**config.mk**
```make
export PLATFORM = asap7
export DESIGN_NAME = multicycle_ctrl
export DESIGN_NICKNAME = d
export VERILOG_FILES = /design/src/rtl/multicycle_ctrl.sv
export SDC_FILE = /design/constraint.sdc
export NUM_CORES = 1
export LEC_CHECK = 0
export ABC_CLOCK_PERIOD_IN_PS = 350
export BUFFER_PORTS_ARGS = -buffer_cell BUFx2_ASAP7_75t_R
export CAP_MARGIN = 0
export CORE_UTILIZATION = 42
export CORNER = WC
export CTS_BUF_LIST = BUFx16f_ASAP7_75t_R
export DETAILED_ROUTE_END_ITERATION = 10
export MAX_ROUTING_LAYER = M5
export PLACE_DENSITY = 0.76
export SLEW_MARGIN = 20
export SYNTH_ARGS = -nofsm -noshare
export SYNTH_HDL_FRONTEND = slang
export SYNTH_SLANG_ARGS = --single-unit
```
**constraint.sdc**
```tcl
# times in ps, capacitances in fF
create_clock -name clk -period 350 [get_ports clk]
set_clock_uncertainty 10 [all_clocks]
set_input_delay 17.5 -clock clk [delete_from_list [all_inputs] [get_ports clk]]
set_output_delay 17.5 -clock clk [all_outputs]
set_load 1 [all_outputs]
```
**src/rtl/multicycle_ctrl.sv**
```systemverilog
// Multi-cycle sequencer for the reduced RISC-V core (ADDI, BNE) with a variable-latency fetch handshake.
// Optional performance counters are enabled by defining PERF_CNT_EN.
module multicycle_ctrl #(
  parameter int WIDTH     = 32,
  parameter int CNT_WIDTH = 32
) (
  input  logic             clk,
  input  logic             rst_n,
  input  logic             run,
  output logic             imem_req,
  input  logic             imem_ready,
  input  logic [WIDTH-1:0] instr,
  input  logic             EQ,
  output logic             ir_en,
  output logic             pc_en,
  output logic             RegWrite,
  output logic             ALUctrl,
  output logic             ALUsrc,
  output logic             ImmSrc,
  output logic             PCsrc,
  output logic             retired,
  output logic             trap
`ifdef PERF_CNT_EN
  ,
  output logic [CNT_WIDTH-1:0] cycle_cnt,
  output logic [CNT_WIDTH-1:0] instr_cnt
`endif
);

  localparam logic [2:0] S_IDLE    = 3'd0;
  localparam logic [2:0] S_FETCH   = 3'd1;
  localparam logic [2:0] S_DECODE  = 3'd2;
  localparam logic [2:0] S_EX_ADDI = 3'd3;
  localparam logic [2:0] S_EX_BNE  = 3'd4;
  localparam logic [2:0] S_TRAP    = 3'd5;

  localparam logic [6:0] OP_IMM    = 7'b0010011;
  localparam logic [6:0] OP_BRANCH = 7'b1100011;

  logic [2:0]       state_q, state_d;
  logic [WIDTH-1:0] ir_q, ir_d;

  // Only opcode and funct3 steer the sequencer; the rest of IR feeds the datapath.
  logic unused_ir_bits;
  assign unused_ir_bits = ^{ir_q[WIDTH-1:15], ir_q[11:7]};

  always_comb begin
    state_d  = state_q;
    ir_d     = ir_q;
    imem_req = 1'b0;
    ir_en    = 1'b0;
    pc_en    = 1'b0;
    RegWrite = 1'b0;
    ALUctrl  = 1'b0;
    ALUsrc   = 1'b0;
    ImmSrc   = 1'b0;
    PCsrc    = 1'b0;
    retired  = 1'b0;
    trap     = 1'b0;
    case (state_q)
      S_IDLE: begin
        if (run) state_d = S_FETCH;
      end
      S_FETCH: begin
        // run is not looked at here so a started fetch always completes.
        imem_req = 1'b1;
        if (imem_ready) begin
          ir_en   = 1'b1;
          ir_d    = instr;
          state_d = S_DECODE;
        end
      end
      S_DECODE: begin
        if (ir_q[6:0] == OP_IMM && ir_q[14:12] == 3'b000)
          state_d = S_EX_ADDI;
        else if (ir_q[6:0] == OP_BRANCH && ir_q[14:12] == 3'b001)
          state_d = S_EX_BNE;
        else
          state_d = S_TRAP;
      end
      S_EX_ADDI: begin
        RegWrite = 1'b1;
        ALUsrc   = 1'b1;
        pc_en    = 1'b1;
        retired  = 1'b1;
        state_d  = run ? S_FETCH : S_IDLE;
      end
      S_EX_BNE: begin
        ALUctrl = 1'b1;
        ImmSrc  = 1'b1;
        pc_en   = 1'b1;
        PCsrc   = ~EQ;
        retired = 1'b1;
        state_d = run ? S_FETCH : S_IDLE;
      end
      S_TRAP: begin
        trap = 1'b1;
      end
      default: begin
        state_d = S_IDLE;
      end
    endcase
  end

  always_ff @(posedge clk or negedge rst_n) begin
    if (!rst_n) begin
      state_q <= S_IDLE;
      ir_q    <= '0;
    end else begin
      state_q <= state_d;
      ir_q    <= ir_d;
    end
  end

`ifdef PERF_CNT_EN
  logic [CNT_WIDTH-1:0] cycle_cnt_q, cycle_cnt_d;
  logic [CNT_WIDTH-1:0] instr_cnt_q, instr_cnt_d;

  always_comb begin
    cycle_cnt_d = cycle_cnt_q;
    instr_cnt_d = instr_cnt_q;
    if (state_q != S_IDLE && state_q != S_TRAP) cycle_cnt_d = cycle_cnt_q + CNT_WIDTH'(1);
    if (retired) instr_cnt_d = instr_cnt_q + CNT_WIDTH'(1);
  end

  always_ff @(posedge clk or negedge rst_n) begin
    if (!rst_n) begin
      cycle_cnt_q <= '0;
      instr_cnt_q <= '0;
    end else begin
      cycle_cnt_q <= cycle_cnt_d;
      instr_cnt_q <= instr_cnt_d;
    end
  end

  assign cycle_cnt = cycle_cnt_q;
  assign instr_cnt = instr_cnt_q;
`else
  logic [CNT_WIDTH-1:0] unused_cnt_w;
  assign unused_cnt_w = '0;
`endif

endmodule

```
## Word level (Yosys, flattened, before mapping)

Index checks and enable logic that the tools add are counted.

- Register bits after elaboration: 18
- Output and inout bits: 10
- Word-level logic and storage cells: 35

- Equality and inequality tests: 10
- Muxes and demuxes: 14
- Bitwise gates (word level): 2
- Reduce and logical (&&, ||, !) cells: 7

Operators by type and width:

| operator | number |
|---|---|
| $pmux W3 S5 | 1 |
| $mux W1 | 10 |
| $mux W3 | 3 |
| $eq A7 B5 Y1 const B | 1 |
| $eq A7 B7 Y1 const B | 1 |
| $eq A3 B1 Y1 const B | 2 |
| $eq A3 B2 Y1 const B | 2 |
| $eq A3 B3 Y1 const B | 2 |
| $logic_not A3 Y1 | 2 |
| $ne A2 B2 Y1 const B | 2 |
| $reduce_and A3 Y1 | 1 |
| $logic_and A1 B1 Y1 | 2 |
| $not A1 Y1 | 2 |
| $reduce_and A2 Y1 | 1 |
| $reduce_or A2 Y1 | 1 |

## Longest topological paths before layout

Gate-level depths: netlist of the first run.

- Word-level depth: 5
- Mapped depth: 5

## Least setup slack after synthesis of the first run

OpenSTA, ideal clock, no wires.

- Kind: reg-to-reg
- Start point: register state_q[1]
- End point: register state_q[0]
- Setup time: 35.4 ps
- Arrival: 286.5 ps
- Setup slack: 18.1 ps
- Cell stages (with the launch flop): 6
- Path through: DFFASRHQNx1 INVx1 AND3x1 BUFx6f AO21x1 AO221x2

- Word-level cells in the longest chain between the ends: 3
- Elaborated cells between the ends (all ways): 12

RTL lines:

| element | RTL line | source |
|---|---|---|
| from (decl) | 40 | `logic [2:0] state_q, state_d;` |
| from (signal assigned) | 110 | `state_q <= state_d;` |
| $eq A3 B3 Y1 (tied with other cells) | 60 | `case (state_q)` |
| $reduce_or A2 Y1 (no source line) (tied with other cells) | - |  |
| $pmux W3 S5 / $reduce_and A3 Y1 (equally long branches) | - |  |

Several ways; a longest one is shown, not always the timed one.
A chain may end at the register's enable or synchronous reset.

## Worst setup path in the final report of the first run

- Start point: register state_q[0]
- End point: output ir_en

- Word-level cells in the longest chain between the ends: 2

RTL lines:

| element | RTL line | source |
|---|---|---|
| $eq A3 B1 Y1 | 60 |  |
| $mux W1 | 60 |  |
| to (decl) | 14 | `output logic ir_en,` |

No other way between the ends.

==> impl_metrics.env, run 1 <==
export IMPL_status="finished clean"
export IMPL_clock_path_buffers=2
export IMPL_tns_ps=0
export IMPL_max_stage_delay_ps=105
export IMPL_worst_path_buf_inv=3
export IMPL_clkTransAtPathRegs_ps=12
export IMPL_p_comb_share_pct=40.1
export IMPL_critical_path_arrival_ps=314
export IMPL_dr_wl_m4_um=12
export IMPL_via_count=796
export IMPL_synth_most_common_cell="DFFASRHQNx1"
export IMPL_synthTopCellsByCount="DFFASRHQNx1 (13), NOR2x1 (11), INVx1 (10)"
export IMPL_yosys_area_top_type_share_pct=46.5
export IMPL_wl_um=191
export IMPL_grt_pass1_wl_um=327
export IMPL_ios=47
export IMPL_io_buffers=24
export IMPL_post_place_ws_ps=24.3
export IMPL_slew_headroom_pct=73.2
export IMPL_p_clk_share_pct=28.0
export IMPL_timing_worst_setup_path_type="register to output port"
export IMPL_yosys_top_cells_area="DFFASRHQNx1 (46%), NOR2x1 (9.1%), AO21x2 (8.7%)"
export IMPL_fin_nets=164
export IMPL_syn_inst=74
export IMPL_regArea_sq_um=4.93
export IMPL_grt_pass1_vias=815
export IMPL_multiInputGateArea_sq_um=4.33
export IMPL_synthToLayoutAreaGrowth_pct=48.1
export IMPL_cp_required_ps=323
export IMPL_internal_power_w=0.000153
export IMPL_synth_xor_area_share_pct=0
export IMPL_synth_cell_type_count=22
export IMPL_synth_area_sq_um=10.6
export IMPL_cts_made_buffers=3
export IMPL_synthAdderAreaFrac_pct=0
export IMPL_drive_gt1_share_pct=49.2
export IMPL_final_area_sq_um=15.7
export IMPL_fillers=141
export IMPL_clk_latency_ps=48
export IMPL_tightestPinTransition_ps=85.9
export IMPL_grt_setup_unrepaired="no"
export IMPL_place_area_sq_um=13.4
export IMPL_synthArstFlopShare_pct=100
export IMPL_yosys_register_bits=13
export IMPL_power_leakage_nw=167
export IMPL_cts_tree="built"
export IMPL_hold_viol=0
export IMPL_drc=0
export IMPL_ir_drop_v=0.00750
export IMPL_dp_hpwl_um=147
export IMPL_viasPerCell=4.91
export IMPL_root_buffer="BUFx16f"
export IMPL_yosysSeqAreaShare_pct=46.5
export IMPL_crit_path_cell_trace="INVx4 -> AND4x2 -> BUFx12f -> BUFx2"
export IMPL_cp_start_kind="register"
export IMPL_setup_viol=0
export IMPL_max_cap_viol_count=0
export IMPL_netSwitchingFraction_pct=29.7
export IMPL_final_util_pct=65.0
export IMPL_coreArea_sq_um=24.1
export IMPL_htree_levels=1
export IMPL_ant_nets=0
export IMPL_synth_comb_area_leader="simple AND/OR/NAND/NOR gates"
export IMPL_die_y_um=7.02
export IMPL_drtIter0Drc=21
export IMPL_row_count=18
export IMPL_dr_wl_m3_um=96
export IMPL_seq_power_share_pct=31.9
export IMPL_wl_m2_um=77
export IMPL_worstPathMaxFanout=21
export IMPL_cts_sinks=13
export IMPL_yosys_warnings=1
export IMPL_hold_class="input port to register"
export IMPL_synth_compound_area_share_pct=16.9
export IMPL_synthSimpleGateAreaFrac_pct=23.9
export IMPL_wire_per_inst_um=1.18
export IMPL_dieArea_sq_um=49.3
export IMPL_initial_core_util_pct=43.9
export IMPL_max_freq_mhz=2930
export IMPL_dr_pass1_iters=2
export IMPL_critPathSlowestCell="DFFASRHQNx1"
export IMPL_slew_violations=0
export IMPL_p_per_area_nw_per_um2=13900
export IMPL_cpLargestDelayFamily="flip-flops"
export IMPL_grt_total_usage_pct=6.71
export IMPL_synth_ff_type="DFFASRHQNx1"
export IMPL_finalCritPeriodShare_pct=97.6
export IMPL_place_congestion=0.517
export IMPL_avgSynthCellArea_sq_um=0.143
export IMPL_fin_ws_ps=8.53
export IMPL_die_x_um=7.02
export IMPL_diodes=0
export IMPL_end_kind="output port"
export IMPL_period_minus_slack_ps=341
export IMPL_grt_max_degree=22
export IMPL_synth_largest_area_cell="DFFASRHQNx1"
export IMPL_globalRouteOverflowTotal=0
export IMPL_top_layer_used="M5"
export IMPL_p_sw_w=0.0000648
==> worst reg2reg max path, stage by stage, from the launching register on <==
cell and delay [ps]:
DFFASRHQNx1 105, INVx4 26, AND4x2 62, BUFx12f 36
NOR2x1 24, AO21x2 41
==> worst paths after layout <==
path,from,end,slack (ps),cells past startpoint
worst max-delay path,state_q[0],ir_en,9,4
worst min-delay path,run,state_q[0],11,2
min in group asynchronous,rst_n,ir_q[4],14,3
worst min register to register,ir_q[13],ir_q[13],103,2
worst max register to register,state_q[0],ir_q[6],37,5
max in group asynchronous,rst_n,ir_q[14],294,3
==> layout make-up <==
cell class              count  share of cell area, %
clock buffers               3                   6.13
inverters                  11                   3.44
clock inverters             1                  0.279
repair buffers             42                   20.9
well taps                  36                   6.69
tie cells                  13                   3.62
flip-flops and latches     13                   31.4
multi-input cells          43                   27.6
==> registers in the layout, indices dropped and copies added, names as in the netlist <==
name,cells
ir_q,10
state_q,3
==> logic make-up after synthesis <==
kind of cell | count (synthesis)
and+or+nand+nor | 26
AOI/OAI and AO/OA | 17
buffers and inverters | 17
DFF | 13
other | 1
==> power groups by stage <==
stage	sequential, W	combinational [W]	clock [W]
floorplan	0.0000708	0.0000689	0
finish	0.0000697	0.0000875	0.0000610
detailed placement	0.0000706	0.0000801	0
global placement	0.0000703	0.0000786	0
CTS	0.0000703	0.0000827	0.0000616
global route	0.0000708	0.0000918	0.0000627
==> what timing repair did <==
action                                  4_1_cts  5_1_grt
endpoints found under the hold margin        23        0
endpoints found under the setup margin        1        3
setup buffers                                 0        3
gates resized for setup                       1        2
hold buffers                                 12        0
==> metal layers <==
layer | track usage (%) | vias up
M5 | 1.81 | 0
M4 | 2.11 | 10
M1 | - | 331
M6 | - | 0
M2 | 10.9 | 415
M3 | 10.4 | 40
M7 | - | -
==> layout by cell type, fill, tap and decap left out, types with 3 or more instances in the layout <==
master       count
AO21x2           9
AND3x1           6
NOR2x1          11
TIEHIx1         13
BUFx2           39
BUFx16f          3
DFFASRHQNx1     13
INVx1           10
AO21x1           4
==> stage by stage <==
| step | instances | power [W] | hold slack, ps |
|---|---|---|---|
| finish | 162 | 0.000218 | 10.9 |
| global placement | 143 | 0.000149 | 20.6 |
| floorplan | 86 | 0.000140 | -20.7 |
| CTS | 159 | 0.000215 | 10.3 |
| detailed placement | 143 | 0.000151 | 22.0 |
| global route | 162 | 0.000225 | 11.0 |
(Power assumes the default switching activity.)
==> run 2, diff against run 1 <==
--- a/config.mk
+++ b/config.mk
@@ -12,6 +12,7 @@
 export CORNER = WC
 export CTS_BUF_LIST = BUFx16f_ASAP7_75t_R
 export DETAILED_ROUTE_END_ITERATION = 10
+export GPL_TIMING_DRIVEN = 0
 export MAX_ROUTING_LAYER = M5
 export PLACE_DENSITY = 0.76
 export SLEW_MARGIN = 20
==> run 2 against run 1 <==
Die area stayed put. Non-clock buffer count up 7. First-iteration DRC count is 24% lower. Combinational power rose by 8.2%. Flip-flop and latch count unchanged. Sequential power rose by 0.7%. Via count grew 6.5%. Final cell count increased by 4.3%. Sequential share of layout area shrank 1.1 points. Global-route usage grew 0.95 points.
==> impl_metrics.env, run 2 (same netlist as run 1, synthesis figures left out) <==
export IMPL_via_count=848
export IMPL_synthToLayoutAreaGrowth_pct=53.6
export IMPL_tns_ps=0
export IMPL_finalCritPeriodShare_pct=96.1
export IMPL_p_per_area_nw_per_um2=13900
export IMPL_globalRouteOverflowTotal=0
export IMPL_ant_nets=0
export IMPL_final_area_sq_um=16.3
export IMPL_htree_levels=1
export IMPL_r2r_start="state_q[1]"
export IMPL_tightestPinTransition_ps=88.3
export IMPL_cts_tree="built"
export IMPL_clock_path_buffers=2
export IMPL_final_common_cell="BUFx2"
export IMPL_hold_class="input port to register"
export IMPL_row_count=18
export IMPL_grt_setup_unrepaired="no"
export IMPL_cts_made_buffers=3
export IMPL_critical_path_arrival_ps=366
export IMPL_critical_path_startpoint="state_q[1]"
export IMPL_regMostFlops="ir_q"
export IMPL_ios=47
export IMPL_die_y_um=7.02
export IMPL_fin_ws_ps=13.6
export IMPL_hold_slack_ps=8.58
export IMPL_status="finished clean"
export IMPL_hold_viol=0
export IMPL_dr_pass1_iters=4
export IMPL_dp_hpwl_um=148
export IMPL_period_minus_slack_ps=336
export IMPL_power_leakage_nw=182
export IMPL_max_freq_mhz=2970
export IMPL_regToRegSetupSlack_ps=14
export IMPL_slew_violations=0
export IMPL_largest_register_ffs=10
export IMPL_die_x_um=7.02
export IMPL_coreArea_sq_um=24.1
export IMPL_cp_required_ps=380
export IMPL_critPathCapture="ir_q[6]"
export IMPL_grt_pass1_vias=912
export IMPL_cts_sinks=13
export IMPL_place_area_sq_um=13.9
export IMPL_worstPathMaxFanout=10
export IMPL_critPathSlowestCell="DFFASRHQNx1"
export IMPL_io_buffers=24
export IMPL_r2r_cells=6
export IMPL_place_congestion=0.502
export IMPL_cp_start_kind="register"
export IMPL_place_inst=146
export IMPL_grt_max_degree=14
export IMPL_drtIter0Drc=16
export IMPL_wire_per_inst_um=1.21
export IMPL_ir_drop_v=0.00576
export IMPL_timing_worst_setup_path_type="register to register"
export IMPL_initial_core_util_pct=43.9
export IMPL_grt_total_usage_pct=7.66
export IMPL_root_buffer="BUFx16f"
export IMPL_drive_gt1_share_pct=51.9
export IMPL_clk_latency_ps=49
export IMPL_final_cells=169
export IMPL_dieArea_sq_um=49.3
export IMPL_drc=0
export IMPL_setup_viol=0
export IMPL_grt_pass1_wl_um=369
export IMPL_max_cap_viol_count=0
export IMPL_viasPerCell=5.02
export IMPL_clkTransAtPathRegs_ps=12
export IMPL_max_stage_delay_ps=99
export IMPL_r2r_end="ir_q[6]"
export IMPL_fin_nets=171
export IMPL_mostFrequentLayoutCells="BUFx2 (45), DFFASRHQNx1 (13), TIEHIx1 (13), NOR2x1 (11), INVx1 (10)"
export IMPL_end_kind="register"
export IMPL_slew_headroom_pct=72.4
export IMPL_wl_um=205
export IMPL_diodes=0
export IMPL_post_place_ws_ps=3.50
export IMPL_reg_top3="ir_q x10, state_q x3"
export IMPL_crit_path_cell_trace="BUFx2 -> AND4x2 -> BUFx3 -> BUFx12f -> NOR2x1 -> AO21x2"
==> run 2: cell types whose count changed in the layout (fill, tap and decap cells not counted), sizes merged <==
cell  before  now
BUF       45   52
==> run 2: worst max-delay path, delay by kind of cell (launching register included) <==
family | cells | cell delay, ps
flops | 1 | 99
compound gates | 1 | 41
buf+inv | 3 | 106
simple gates | 2 | 68
==> run 2: per-stage QoR <==
stage	power [W]	utilization, %
floorplan	0.000140	-
global placement	0.000155	57.7
finish	0.000226	67.5
detailed placement	0.000156	57.7
global route	0.000235	67.5
CTS	0.000228	68.1
==> run 2: metal layers <==
layer | routed length [um] | up-vias | GRT usage [%] | part of all wire (%)
M1 | - | 345 | - | -
M2 | 75 | 443 | 11.9 | 37
M3 | 101 | 48 | 11.6 | 49
M4 | 20 | 12 | 3.03 | 9.8
M5 | 8 | 0 | 2.41 | 3.9
M6 | 0 | 0 | - | 0
M7 | 0 | - | - | 0
==> run 2: final cells by class <==
cell class / count / area (sq um)
Buffer: 4 / 0.554
Clock buffer: 3 / 0.962
Clock inverter: 1 / 0.0437
Fill cell: 146 / 7.86
Inverter: 11 / 0.539
Multi-Input combinational cell: 43 / 4.33
Sequential cell: 13 / 4.93
Tap cell: 36 / 1.05
Tie cell: 13 / 0.569
Timing Repair Buffer: 45 / 3.31
==> run 2: worst min-delay path by stage <==
stage,startpoint,end,slack [ps],depth (start not counted)
final,run,state_q[0],9,2
after global routing,run,state_q[0],8,2
after CTS,run,state_q[0],8,2
after detailed placement,rst_n,ir_q[6],22,1
after global placement,rst_n,ir_q[6],22,1
after floorplan,rst_n,ir_q[0],-21,0
==> run 2: where the power goes <==
group	switching, W	total (W)	internal, W
Clock	0.0000148	0.0000614	0.0000466
Sequential	0.0000138	0.0000702	0.0000563
Combinational	0.0000384	0.0000947	0.0000562
==> run 2: timing repair <==
| item | CTS | global route |
|---|---|---|
| hold endpoints to repair | 23 | 0 |
| setup endpoints to repair | 5 | 2 |
| pin swaps | 2 | 1 |
| setup buffers | 10 | 0 |
| hold buffers | 12 | 0 |
| gates resized for setup | 1 | 1 |
==> run 3, diff against run 2 <==
--- a/config.mk
+++ b/config.mk
@@ -5,7 +5,8 @@
 export SDC_FILE = /design/constraint.sdc
 export NUM_CORES = 1
 export LEC_CHECK = 0
-export ABC_CLOCK_PERIOD_IN_PS = 350
+export ABC_AREA = 1
+export ABC_CLOCK_PERIOD_IN_PS = 440
 export BUFFER_PORTS_ARGS = -buffer_cell BUFx2_ASAP7_75t_R
 export CAP_MARGIN = 0
 export CORE_UTILIZATION = 42
@@ -14,7 +15,8 @@
 export DETAILED_ROUTE_END_ITERATION = 10
 export GPL_TIMING_DRIVEN = 0
 export MAX_ROUTING_LAYER = M5
-export PLACE_DENSITY = 0.76
+export PLACE_DENSITY = 0.75
+export RECOVER_POWER = 25
 export SLEW_MARGIN = 20
 export SYNTH_ARGS = -nofsm -noshare
 export SYNTH_HDL_FRONTEND = slang
==> constraint.sdc (replaced) <==
# times in ps, capacitances in fF
create_clock -name clk -period 440 [get_ports clk]
set_clock_uncertainty 10 [all_clocks]
set_input_delay 22 -clock clk [delete_from_list [all_inputs] [get_ports clk]]
set_output_delay 22 -clock clk [all_outputs]
set_load 1 [all_outputs]
==> run 3 against run 2 <==
Sequential share of layout area is 0.19 points higher. Critical path depth is the same. Worst hold slack lost 8.3 ps. Die area grew 5.6%. Clock power down 21%. Final cell count shrank 1.2%. Via count decreased by 6.5%. Combinational power down 8.6%. Largest power group unchanged.
==> impl_metrics.env, run 3 <==
export IMPL_status="finished clean"
export IMPL_ant_nets=0
export IMPL_synthTopCellsByCount="NAND2x1 (17), DFFASRHQNx1 (13), INVx1 (10)"
export IMPL_multiInputGateArea_sq_um=5.47
export IMPL_crit_top_cell="NAND2x2"
export IMPL_reg_top3="ir_q x10, state_q x3"
export IMPL_grt_pass1_wl_um=325
export IMPL_finalCritPeriodShare_pct=94.8
export IMPL_cts_made_buffers=3
export IMPL_cp_start_kind="register"
export IMPL_worstPathMaxFanout=10
export IMPL_end_kind="output port"
export IMPL_dp_hpwl_um=162
export IMPL_io_buffers=24
export IMPL_final_util_pct=60.9
export IMPL_clock_path_buffers=2
export IMPL_drtIter0Drc=3
export IMPL_final_cells=167
export IMPL_coreArea_sq_um=26.6
export IMPL_slew_headroom_pct=66.4
export IMPL_largest_register_ffs=10
export IMPL_die_y_um=7.22
export IMPL_synth_most_common_cell="NAND2x1"
export IMPL_clkTransAtPathRegs_ps=12
export IMPL_setup_viol=0
export IMPL_slew_violations=0
export IMPL_fillers=147
export IMPL_root_buffer="BUFx16f"
export IMPL_cts_sinks=13
export IMPL_yosys_warnings=1
export IMPL_ir_drop_v=0.00620
export IMPL_timing_worst_setup_path_type="register to output port"
export IMPL_critical_path_arrival_ps=385
export IMPL_grt_total_usage_pct=6.76
export IMPL_dieArea_sq_um=52.1
export IMPL_synth_largest_area_cell="DFFASRHQNx1"
export IMPL_synthToLayoutAreaGrowth_pct=41.6
export IMPL_regMostFlops="ir_q"
export IMPL_cts_tree="built"
export IMPL_mostFrequentLayoutCells="BUFx2 (32), NAND2x1 (17), DFFASRHQNx1 (13), TIEHIx1 (13), INVx1 (11)"
export IMPL_yosysSeqAreaShare_pct=43.1
export IMPL_post_cts_resized=0
export IMPL_grt_pass1_vias=808
export IMPL_initial_core_util_pct=43.0
export IMPL_wl_um=194
export IMPL_ios=47
export IMPL_drive_gt1_share_pct=40.3
export IMPL_ctsHoldBuffers=3
export IMPL_clk_latency_ps=49
export IMPL_yosys_area_top_type_share_pct=43.1
export IMPL_viasPerCell=4.75
export IMPL_place_inst=158
export IMPL_final_common_cell="BUFx2"
export IMPL_wire_per_inst_um=1.16
export IMPL_power_leakage_nw=164
export IMPL_dr_wl_m4_um=24
export IMPL_max_stage_delay_ps=113
export IMPL_hold_viol=0
export IMPL_tns_ps=0
export IMPL_htree_levels=1
export IMPL_yosys_register_bits=13
export IMPL_drc=0
export IMPL_p_per_area_nw_per_um2=12100
export IMPL_row_count=19
export IMPL_dr_pass1_iters=3
export IMPL_die_x_um=7.22
export IMPL_cts_setup_buffers=0
export IMPL_regArea_sq_um=4.93
export IMPL_max_cap_viol_count=0
export IMPL_synth_cell_type_count=21
export IMPL_crit_path_cell_trace="NAND2x2 -> NOR2x2 -> NAND2x2 -> BUFx6f -> INVx1 -> BUFx2"
export IMPL_hold_class="input port to register"
export IMPL_diodes=0
export IMPL_synth_area_sq_um=11.4
export IMPL_period_minus_slack_ps=417
export IMPL_synth_ff_type="DFFASRHQNx1"
export IMPL_cp_required_ps=408
export IMPL_fin_nets=167
export IMPL_regToRegSetupSlack_ps=71
export IMPL_grt_setup_unrepaired="no"
export IMPL_worst_path_buf_inv=3
export IMPL_tightestPinTransition_ps=107
export IMPL_synthArstFlopShare_pct=100
export IMPL_max_freq_mhz=2400
export IMPL_grt_max_degree=14
export IMPL_globalRouteOverflowTotal=0
export IMPL_syn_inst=84
export IMPL_avgSynthCellArea_sq_um=0.136
export IMPL_via_count=793
export IMPL_critPathSlowestCell="DFFASRHQNx1"
export IMPL_dr_wl_m3_um=99
export IMPL_place_congestion=0.522
export IMPL_wl_m2_um=60
export IMPL_cpLargestDelayFamily="simple AND/OR/NAND/NOR gates"
export IMPL_yosys_top_cells_area="DFFASRHQNx1 (43%), NAND2x1 (13%), NOR2x1 (6.1%)"
[run 3: layout make-up]
class	count	area share, %
clock buffer	3	5.95
multi-input combinational	54	33.8
sequential	13	30.5
inverter	12	3.87
clock inverter	1	0.270
timing repair buffer	29	13.1
tap	38	6.85
tie	13	3.51
buffer	4	2.25
[run 3: logic make-up (layout without fill, tap and decap cells)]
kind of cell	Yosys count	in the layout	share of synthesized area, %
AND/OR/NAND/NOR	38	38	33.2
AO/OA/AOI/OAI	16	16	14.7
buffers and inverters	16	49	8.67
flip-flops	13	13	43.1
other	1	13	0.383
[run 3: worst paths after layout]
kind / depth (start not counted) / to / start
worst max-delay path: 6 / ir_en / state_q[1]
worst max register to register: 5 / ir_q[2] / state_q[1]
max in group asynchronous: 3 / ir_q[3] / rst_n
worst min register to register: 2 / ir_q[0] / ir_q[0]
min in group asynchronous: 3 / state_q[1] / rst_n
worst min-delay path: 2 / ir_q[13] / instr[13]
[run 3: routing by layer]
layer | track usage, % | share of wire [%]
M2 | 9.40 | 31
M3 | 10.9 | 51
M4 | 2.62 | 12
M5 | 2.51 | 5.2
M6 | - | 0
M7 | - | 0
[run 3: metrics by stage]
step | hold slack [ps] | cell area, sq um | setup WS, ps | total power, W
after floorplan | -16.2 | 12.0 | 91.6 | 0.000129
after global routing | 0.0414 | 16.2 | 8.84 | 0.000203
final | 0.233 | 16.2 | 22.9 | 0.000196
after detailed placement | 26.2 | 14.8 | 72.9 | 0.000147
after CTS | 0.0185 | 16.0 | 21.8 | 0.000197
after global placement | 25.5 | 14.8 | 74.9 | 0.000145
[run 3: power breakdown]
part           leakage, nW  internal (W)   total, W  switching, W
clock                 21.6     0.0000371  0.0000488     0.0000117
combinational          111     0.0000410  0.0000866     0.0000455
sequential            31.9     0.0000473  0.0000603     0.0000130
total                  164      0.000125   0.000196     0.0000701
